<file path="src/rtl/mux_reply_pkg.sv">
// Shared constants, FSM encoding and sub-code lookup for the reply-path arbiter.
package mux_reply_pkg;

  localparam int unsigned NCH = 4;

  localparam logic [7:0] RSP_HDR     = 8'h04;
  localparam logic [7:0] SUB_SI_READ = 8'h01;
  localparam logic [7:0] SUB_RATE    = 8'h09;
  localparam logic [7:0] SUB_RATEOUT = 8'h0A;
  localparam logic [7:0] SUB_TEM_STA = 8'hF1;

  typedef enum logic [2:0] {
    ST_IDLE,
    ST_HDR0,
    ST_HDR1,
    ST_PAYLOAD,
    ST_GAP
  } state_t;

  function automatic logic [7:0] sub_code(input logic [1:0] ch);
    case (ch)
      2'd0:    sub_code = SUB_SI_READ;
      2'd1:    sub_code = SUB_RATE;
      2'd2:    sub_code = SUB_RATEOUT;
      default: sub_code = SUB_TEM_STA;
    endcase
  endfunction

endpackage

</file>
<file path="src/rtl/mux_reply_fifo.sv">
// Per-channel reply buffer: staging register, {last,data} RAM, admission/drop
// control, complete-packet counter and sticky truncation flag.
module mux_reply_fifo #(
  parameter int unsigned AW = 6
) (
  input  logic       clk,
  input  logic       rst,
  input  logic [7:0] din,
  input  logic       en,
  input  logic       rd,
  output logic [7:0] head_data,
  output logic       head_last,
  output logic       pending,
  output logic       ovf
);

  localparam int unsigned DEPTH = 1 << AW;
  localparam logic [AW:0] DEPTH_W = (AW+1)'(DEPTH);
  localparam logic [AW:0] ONE_W   = (AW+1)'(1);
  localparam logic [AW:0] TWO_W   = (AW+1)'(2);

  logic [8:0]  mem [DEPTH];
  logic [AW:0] wr_ptr, rd_ptr, pkt_cnt;
  logic [AW:0] used, free_slots;
  logic        stg_valid, drop;
  logic [7:0]  stg_data;
  logic        wr_last, wr_ok, wr_en, refuse, pkt_in, pkt_out;

  // One slot is always held back for the terminator, so a packet can never
  // be left unterminated in the RAM even when its body is truncated.
  always_comb begin
    used       = wr_ptr - rd_ptr;
    free_slots = DEPTH_W - used;
    wr_last    = !en;
    wr_ok      = wr_last ? (free_slots >= ONE_W) : (!drop && (free_slots >= TWO_W));
    wr_en      = stg_valid && wr_ok;
    refuse     = stg_valid && !wr_last && !wr_ok;
    pkt_in     = wr_en && wr_last;
    pkt_out    = rd && head_last;
  end

  always_ff @(posedge clk) begin
    if (wr_en) mem[wr_ptr[AW-1:0]] <= {wr_last, stg_data};
  end

  always_ff @(posedge clk) begin
    if (rst) begin
      stg_valid <= 1'b0;
      stg_data  <= '0;
      wr_ptr    <= '0;
      rd_ptr    <= '0;
      pkt_cnt   <= '0;
      drop      <= 1'b0;
      ovf       <= 1'b0;
    end else begin
      stg_valid <= en;
      stg_data  <= din;
      if (wr_en) wr_ptr <= wr_ptr + ONE_W;
      if (rd)    rd_ptr <= rd_ptr + ONE_W;
      if (stg_valid) begin
        if (wr_last)     drop <= 1'b0;
        else if (!wr_ok) drop <= 1'b1;
      end
      if (refuse) ovf <= 1'b1;
      case ({pkt_in, pkt_out})
        2'b10:   pkt_cnt <= pkt_cnt + ONE_W;
        2'b01:   pkt_cnt <= pkt_cnt - ONE_W;
        default: pkt_cnt <= pkt_cnt;
      endcase
    end
  end

  assign {head_last, head_data} = mem[rd_ptr[AW-1:0]];
  assign pending = (pkt_cnt != '0);

endmodule

</file>
<file path="src/rtl/mux_reply_arbiter.sv">
// Collects per-channel reply bursts and serializes complete packets onto the
// host byte stream as 0x04, sub-code, payload frames with round-robin grant.
module mux_reply_arbiter
  import mux_reply_pkg::*;
#(
  parameter int unsigned AW = 6
) (
  input  logic       clk,
  input  logic       rst,
  input  logic [7:0] si_read_rsp_din,
  input  logic       si_read_rsp_en,
  input  logic [7:0] rate_rsp_din,
  input  logic       rate_rsp_en,
  input  logic [7:0] rateout_rsp_din,
  input  logic       rateout_rsp_en,
  input  logic [7:0] rd_tem_sta_rsp_din,
  input  logic       rd_tem_sta_rsp_en,
  output logic [7:0] rsp_dout,
  output logic       rsp_dout_en,
  output logic [3:0] ovf
);

  logic [7:0]     ch_din  [NCH];
  logic [7:0]     ch_head [NCH];
  logic [NCH-1:0] ch_en, ch_rd, ch_last, ch_pend, ch_ovf;

  assign ch_din[0] = si_read_rsp_din;
  assign ch_din[1] = rate_rsp_din;
  assign ch_din[2] = rateout_rsp_din;
  assign ch_din[3] = rd_tem_sta_rsp_din;
  assign ch_en     = {rd_tem_sta_rsp_en, rateout_rsp_en, rate_rsp_en, si_read_rsp_en};
  assign ovf       = ch_ovf;

  for (genvar g = 0; g < NCH; g++) begin : g_fifo
    mux_reply_fifo #(.AW(AW)) u_fifo (
      .clk       (clk),
      .rst       (rst),
      .din       (ch_din[g]),
      .en        (ch_en[g]),
      .rd        (ch_rd[g]),
      .head_data (ch_head[g]),
      .head_last (ch_last[g]),
      .pending   (ch_pend[g]),
      .ovf       (ch_ovf[g])
    );
  end

  state_t     state, state_n;
  logic [1:0] grant, grant_n, last_grant, last_grant_n, cand, pick;
  logic       found, out_last, out_last_n, en_n;
  logic [7:0] dout_n;

  // Output registers are loaded with the byte belonging to the next state, so
  // the state register and the visible output byte always line up.
  always_comb begin
    state_n      = state;
    grant_n      = grant;
    last_grant_n = last_grant;
    dout_n       = '0;
    en_n         = 1'b0;
    out_last_n   = 1'b0;
    ch_rd        = '0;
    found        = 1'b0;
    pick         = '0;
    cand         = '0;
    for (int unsigned i = 1; i <= NCH; i++) begin
      cand = last_grant + 2'(i);
      if (!found && ch_pend[cand]) begin
        found = 1'b1;
        pick  = cand;
      end
    end
    case (state)
      ST_IDLE: begin
        if (found) begin
          grant_n      = pick;
          last_grant_n = pick;
          state_n      = ST_HDR0;
          dout_n       = RSP_HDR;
          en_n         = 1'b1;
        end
      end
      ST_HDR0: begin
        state_n = ST_HDR1;
        dout_n  = sub_code(grant);
        en_n    = 1'b1;
      end
      ST_HDR1: begin
        state_n      = ST_PAYLOAD;
        dout_n       = ch_head[grant];
        out_last_n   = ch_last[grant];
        en_n         = 1'b1;
        ch_rd[grant] = 1'b1;
      end
      ST_PAYLOAD: begin
        if (out_last) begin
          state_n = ST_GAP;
        end else begin
          dout_n       = ch_head[grant];
          out_last_n   = ch_last[grant];
          en_n         = 1'b1;
          ch_rd[grant] = 1'b1;
        end
      end
      default: state_n = ST_IDLE;
    endcase
  end

  always_ff @(posedge clk) begin
    if (rst) begin
      state       <= ST_IDLE;
      grant       <= '0;
      last_grant  <= 2'd3;
      out_last    <= 1'b0;
      rsp_dout    <= '0;
      rsp_dout_en <= 1'b0;
    end else begin
      state       <= state_n;
      grant       <= grant_n;
      last_grant  <= last_grant_n;
      out_last    <= out_last_n;
      rsp_dout    <= dout_n;
      rsp_dout_en <= en_n;
    end
  end

endmodule

</file>
<file path="config.mk">
export PLATFORM = ihp-sg13g2
export DESIGN_NAME = mux_reply_arbiter
export DESIGN_NICKNAME = d
export VERILOG_FILES = /design/src/rtl/mux_reply_pkg.sv /design/src/rtl/mux_reply_fifo.sv /design/src/rtl/mux_reply_arbiter.sv
export SDC_FILE = /design/constraint.sdc
export NUM_CORES = 2
export LEC_CHECK = 0
export BUFFER_PORTS_ARGS = -buffer_cell sg13g2_buf_4
export CAP_MARGIN = 30
export CORE_MARGIN = 22
export CORE_UTILIZATION = 34
export CTS_CLUSTER_DIAMETER = 30
export DETAILED_ROUTE_END_ITERATION = 10
export SLEW_MARGIN = 10
export SYNTH_ARGS = -nofsm -noshare
export SYNTH_HDL_FRONTEND = slang
export SYNTH_SLANG_ARGS = --single-unit
</file>
<file path="constraint.sdc">
create_clock -name clk -period 2.5 [get_ports clk]
set_input_delay 0.125 -clock clk [delete_from_list [all_inputs] [get_ports clk]]
set_output_delay 0.125 -clock clk [all_outputs]
set_load 0.02 [all_outputs]
</file>
== Word-level counts from Yosys, hierarchy flattened ==
Memories as Yosys holds them, arrays and structs flattened. A register that Yosys moved wholly into a read port is not among the register bits.
Cells that the tools add are included.
Word-level totals
  bits in registers: 145
  bits in writable memories: 2304
  input bits: 38
  output and inout port bits: 13
  memories: 4
Cells by class
  $add $sub $neg: 27
  $lt $le $gt $ge: 15
  equal/unequal tests: 19
  mux-type cells: 69
  bitwise operators: 1
  reductions and logical operators: 60
Memories
  g_fifo[0].u_fifo.mem: depth 64, bits a word 9, read ports 1, clocked after memory_dff 1, write ports 1, line mux_reply_fifo.sv:22  | logic [8:0] mem [DEPTH];
  g_fifo[1].u_fifo.mem: depth 64, bits a word 9, read ports 1, clocked after memory_dff 1, write ports 1, line mux_reply_fifo.sv:22
  g_fifo[2].u_fifo.mem: depth 64, bits a word 9, read ports 1, clocked after memory_dff 1, write ports 1, line mux_reply_fifo.sv:22
  g_fifo[3].u_fifo.mem: depth 64, bits a word 9, read ports 1, clocked after memory_dff 1, write ports 1, line mux_reply_fifo.sv:22
Operator list (count)
  adder 7 x 1 -> 7 bit, second input constant: 12
  case mux 7 bit (2 select lines): 4
  two-way mux 6 bit: 8
  two-way mux 1 bit: 33
  case mux 8 bit (4 select lines): 1
  greater-or-equal comparator 7 x 1 -> 1 bit, second input constant: 4
  greater-or-equal comparator 7 x 2 -> 1 bit, second input constant: 4
  logical AND 1 bit: 28
  nonzero test 7 bit: 4
  subtractor 7 x 1 -> 7 bit, second input constant: 4
  subtractor 7 bit: 4
  subtractor 7 bit, first input constant: 4
  two-way mux 8 bit: 3
  case mux 8 bit (3 select lines): 1
  binary-select mux 8 bit (select 2 bit): 1
  logical NOT 1 bit: 15
  less-than comparator 2 x 3 -> 1 bit, second input constant: 5
  != test 2 bit, second input constant: 6
  case mux 3 bit (4 select lines): 1
  AND reduction 2 bit: 6
  binary-select mux 1 bit (select 2 bit): 5
  == test 2 x 1 -> 1 bit, second input constant: 5
  == test 2 bit, second input constant: 5
  two-way mux 3 bit: 3
  17 further kinds: 25

== Depth between registers and ports, before layout ==
  depth after elaboration: 15
  gate-level depth with buffers: 17

== Modules after synthesis ==
From an unflattened synthesis, not the netlist that was laid out.
Unflattened totals
  cells, all modules: 7806
  area total of the unflattened synthesis: 215159.7 µm²
Modules (own cells, without submodules)
  mux_reply_fifo at g_fifo[3].u_fifo: times used 1, cells an instance 1937, area each 54720.3 µm²
  mux_reply_fifo at g_fifo[2].u_fifo: times used 1, cells an instance 1979, area each 53058.3 µm²
  mux_reply_fifo at g_fifo[1].u_fifo: times used 1, cells an instance 1904, area each 52788.0 µm²
  mux_reply_fifo at g_fifo[0].u_fifo: times used 1, cells an instance 1876, area each 52626.5 µm²
  mux_reply_arbiter: times used 1, cells an instance 110, area each 1966.7 µm²

== Worst setup path before layout ==
OpenSTA, ideal clock, no wires.
  path type: register to register
  start point: register g_fifo[0].u_fifo.wr_ptr[3]
  end point: memory g_fifo[0].u_fifo.mem[11][0]
  setup time: 0.122 ns
  arrival time: 1.840 ns
  setup slack: 0.538 ns
  cell stages (with the launch flop): 16
  cell sequence: dfrbpq_1 buf_4 xor2_1 mux2_1 a221oi_1 and4_1 buf_4 nand3_1 buf_2 a22oi_1 buf_4 buf_8 buf_8 or4_1 buf_4 mux2_1
On the way
  longest elaborated chain between the ends: 8
  elaborated cells between the ends (all ways): 9
  classes of those cells: add/sub (2); order compare (2); mux (3); reduce/logical (2)
RTL lines
  from (decl): line mux_reply_fifo.sv:23  | logic [AW:0] wr_ptr, rd_ptr, pkt_cnt;
  from (signal assigned): line mux_reply_fifo.sv:58  | if (wr_en) wr_ptr <= wr_ptr + ONE_W;
  subtractor 7 bit: line mux_reply_fifo.sv:32  | used = wr_ptr - rd_ptr;
  subtractor 7 bit: line mux_reply_fifo.sv:33  | free_slots = DEPTH_W - used;
  greater-or-equal comparator 7 x 2 -> 1 bit: line mux_reply_fifo.sv:35  | wr_ok = wr_last ? (free_slots >= ONE_W) : (!drop && (free_slots >= TWO_W));
  logical AND 1 bit: line mux_reply_fifo.sv:35
  two-way mux 1 bit: line mux_reply_fifo.sv:35
  logical AND 1 bit: line mux_reply_fifo.sv:36  | wr_en = stg_valid && wr_ok;
  two-way mux 1 bit: line mux_reply_fifo.sv:43  | if (wr_en) mem[wr_ptr[AW-1:0]] <= {wr_last, stg_data};
  two-way mux 1 bit (not written as such): line mux_reply_fifo.sv:43
  to (decl): line mux_reply_fifo.sv:22
Parallel ways exist; a longest one is shown, timed or not.

== Worst setup path after layout ==
  start point: register g_fifo[3].u_fifo.rd_ptr[4]
  end point: memory g_fifo[3].u_fifo.mem[3][4]
On the way
  longest elaborated chain between the ends: 8
  elaborated cells between the ends (all ways): 9
  classes of those cells: add/sub (2); order compare (2); mux (3); reduce/logical (2)
RTL lines
  from (decl): line mux_reply_fifo.sv:23
  from (signal assigned): line mux_reply_fifo.sv:59  | if (rd) rd_ptr <= rd_ptr + ONE_W;
  subtractor 7 bit (*): line mux_reply_fifo.sv:32
  subtractor 7 bit (*): line mux_reply_fifo.sv:33
  greater-or-equal comparator 7 x 2 -> 1 bit: line mux_reply_fifo.sv:35
  logical AND 1 bit: line mux_reply_fifo.sv:35
  two-way mux 1 bit (*): line mux_reply_fifo.sv:35
  logical AND 1 bit (*): line mux_reply_fifo.sv:36
  two-way mux 1 bit (*): line mux_reply_fifo.sv:43
  two-way mux 1 bit (not written as such) (*): line mux_reply_fifo.sv:43
  to (decl): line mux_reply_fifo.sv:22
Mark *: on every way between the ends. The rest lies on a longest branch, timed or not.

==> results by group <==
Setup path
  • Setup crit end: g_fifo[3].u_fifo.mem[3][4]
  • FF-to-FF End: g_fifo[3].u_fifo.mem[3][4]
  • Critical path arrival: between 2 and 3 ns
  • R2R Setup Slk: around 0.086 ns
  • Worst R2R Path Depth: 14
  • Critical Path Start: g_fifo[3].u_fifo.rd_ptr[4]
  • R2r startpoint: g_fifo[3].u_fifo.rd_ptr[4]
  • Worst Setup Start Kind: flip-flop
  • Crit. End Element: flip-flop
  • CP required: ~2.9 ns
  • Setup Crit Path Kind: reg2reg
  • CP Max Fanout: 8

STA
  • Endpoints failing hold: 0
  • Clock Skews: roughly 0.03 ns
  • Pins Over Slew Limit: 0
  • Max frequency: approximately 0.41 GHz
  • Post-route minimum period: approximately 2.4 ns
  • Final period utilization: 96.6%
  • Rel. slew slack: between 70% and 80%
  • # setup viols final: 0
  • Worst-margin pin slew: between 0.7 and 0.8 ns
  • Hold WS: 0.245 ns
  • Max-fanout violation count: 4

Placement
  • Post-DP HPWL: 326 mm
  • Placed Area: between 200000 and 250000 sq um
  • Placer Congestion: around 0.48
  • DP Cell Count: 10800
  • Port Buf Inserts: 50

Synth
  • Yosys reg bits: around 2500
  • Synth top area cells: dfrbpq_1, mux2_1, mux4_1, buf_1, buf_4
  • Mean Syn Cell Area: between 20 and 30 sq um
  • Distinct cells, synth: 36
  • Dominant synthesized flop cell: dfrbpq_1
  • Synthesized area: roughly 220000 sq um
  • Leading area contributor after synthesis: dfrbpq_1
  • Synth warnings: 1
  • Post-synthesis cell count: ~8100
  • Synth top area share: a little under three fifths
  • Sequential cell area fraction in the yosys report: approximately 56%

Routing
  • Post-route Metal2 wirelength: about 240 mm
  • Vias: between 70000 and 80000
  • Pre-antenna DRT Iters: 5
  • Metal4 WL post-DR: roughly 12 mm
  • Total Routed Length: roughly 440 mm
  • DR vias/cell: around 5.9
  • DRC Markers: 0
  • Top sig layer: Metal5
  • DRT antenna net count: 0
  • Metal3 routed WL: about 200 mm
  • 1st-iter DRT viols: approximately 3600
  • Wire per inst: ~36 microns

Cells and area
  • Final Non-Filler Cells: between 10000 and 15000
  • # nets final: approximately 12000
  • Antenna diodes: 0
  • Most frequent cells in the layout: tiehi, dfrbpq_1, mux2_1
  • Final instance area: roughly 280000 sq um
  • Most common cell after layout, fill and taps aside: tiehi
  • Finished Core Util: ~45%
  • P&R area growth vs syn: 32.2%
  • Layout cell share with drive strength beyond 1: between 10 and 15%

Power
  • Clock share of power: roughly 58%
  • PwrDens: approximately 500 nW/um^2
  • Comb pwr share: under 10%
  • Max rail drop VDD: approximately 18 mV
  • Pint: about 120 mW
  • Switching part of the total power: 16.4%
  • Switch Pwr: roughly 23 mW
  • Sequential share of power: about two fifths
  • Power, Total: between 100 and 150 mW
  • Static Leak: 24300 nW

CTS
  • Longest Clk Path Bufs: 5
  • CTS tree: built
  • CTS buffer count: 917
  • Worst-skew pair later-pin latency: 0.55 ns
  • Max H-tree Level: 7
  • CTS Sinks: around 2500
  • Clock slew at reported path FFs: roughly 0.02 ns
  • Root buffer cell: buf_16

Global routing
  • First-pass GRT wire length: ~650 mm
  • Largest net degree at the start of global routing: 17
  • Initial antenna violation count: 3
  • Vias in the first global route: between 80000 and 90000
  • Grt total ovfl: 0
  • Total global-route track usage: under 10%

Die
  • Die width: around 840 microns
  • Initial core utilization: between 30% and 40%
  • Core ar.: 631000 sq um
  • Die area: 705000 sq um
  • Number of tapcells: 0
  • Chip height: around 840 microns
  • Rows: between 200 and 250
  • I/O pin count: just over 50

Hold path
  • Hold_sp: si_read_rsp_en
  • HP Class: in2reg

Outcome
  • Violated checks: fanout limit
  • Status: finished, violations left

Job
  • Max Cap Viol: 0
power groups by stage:
stage / registers, mW / clock network [mW] / logic, mW
2_1_floorplan: 54.9 / 0 / 3.11
3_3_place_gp: 55.1 / 0 / 4.21
3_5_place_dp: 55.2 / 0 / 4.27
4_1_cts: 54.8 / 80.6 / 4.37
5_1_grt: 54.8 / 82.7 / 4.80
6_report: 54.8 / 80.4 / 4.44
cells by family after synthesis:
logic type             count (synthesis)  share of synthesized area, %
multiplexers                        2994                          31.4
other                                  1                       0.00337
AO/OA/AOI/OAI                        350                          1.60
flip-flops                          2473                          56.3
buffers and inverters               1082                          5.30
AND/OR/NAND/NOR                     1158                          4.74
XOR/XNOR                              90                         0.607
Yosys cell counts, types with 29 or more instances:
library cell,n
dfrbpq_1,2473
xor2_1,46
nor3_1,90
nand4_1,47
a221oi_1,29
nand2b_1,75
nor2b_1,109
a22oi_1,50
nor2_1,309
xnor2_1,44
inv_1,64
buf_2,179
a21oi_1,87
and2_1,74
nand2_1,190
mux4_1,668
o21ai_1,176
or4_1,42
nand3_1,120
buf_4,251
buf_8,79
mux2_1,2326
buf_1,503
repair_timing:
item	in CTS	in global routing
gates cloned	0	0
setup endpoints to repair	2	755
pin swaps	1	18
hold endpoints to repair	108	1
gates resized for setup	0	39
hold buffers	77	1
setup buffers	2	16
layer usage:
layer	global-route usage [%]	vias up
Metal5	0	-
Metal4	0.314	41
Metal3	12.9	1301
Metal2	19.2	34600
Metal1	-	37900
state kept, by name, indices dropped and copies added, names as in the netlist, named ones only:
name / count
g_fifo.u_fifo.drop: 4
g_fifo.u_fifo.mem: 2304
g_fifo.u_fifo.ovf: 4
g_fifo.u_fifo.pkt_cnt: 28
g_fifo.u_fifo.rd_ptr: 28
g_fifo.u_fifo.stg_data: 32
g_fifo.u_fifo.stg_valid: 4
g_fifo.u_fifo.wr_ptr: 28
grant: 2
last_grant: 2
out_last: 1
rsp_dout: 8
rsp_dout_en: 1
state: 3
critical path, stage by stage (launching register included):
cell and delay, ns:
dfrbpq_1 0.26, xor2_1 0.25, nor2_2 0.08, o21ai_1 0.12, nand3_1 0.11, a221oi_1 0.16, buf_2 0.13, nor3_1 0.05
o21ai_1 0.18, buf_8 0.14, buf_4 0.11, buf_1 0.16, nand3_1 0.15, buf_2 0.23, mux2_1 0.17
final cells by class:
class,count,area [sq um]
Tie cell,2473,17900
Clock inverter,401,2700
Inverter,64,350
Sequential cell,2473,121000
Fill cell,34000,347000
Timing Repair Buffer,1330,12900
Clock buffer,1089,46800
Multi-Input combinational cell,4592,82700
metrics by stage:
stage                     setup TNS (ns)  setup slack [ns]
after global routing               -1.43           -0.0586
final                                  0            0.0858
after floorplan                        0             0.538
after detailed placement               0            0.0636
after global placement                 0            0.0626
after CTS                              0            0.0430
worst min-delay path by stage:
stage,end,cells after the start
2_1_floorplan,g_fifo[0].u_fifo.stg_data[0],1
3_3_place_gp,g_fifo[0].u_fifo.mem[40][8],2
3_5_place_dp,g_fifo[2].u_fifo.mem[22][8],2
4_1_cts,g_fifo[1].u_fifo.stg_data[5],3
5_1_grt,g_fifo[3].u_fifo.stg_data[0],3
6_report,g_fifo[0].u_fifo.mem[10][8],3
No activity file was read; power rests on OpenSTA's default activity.
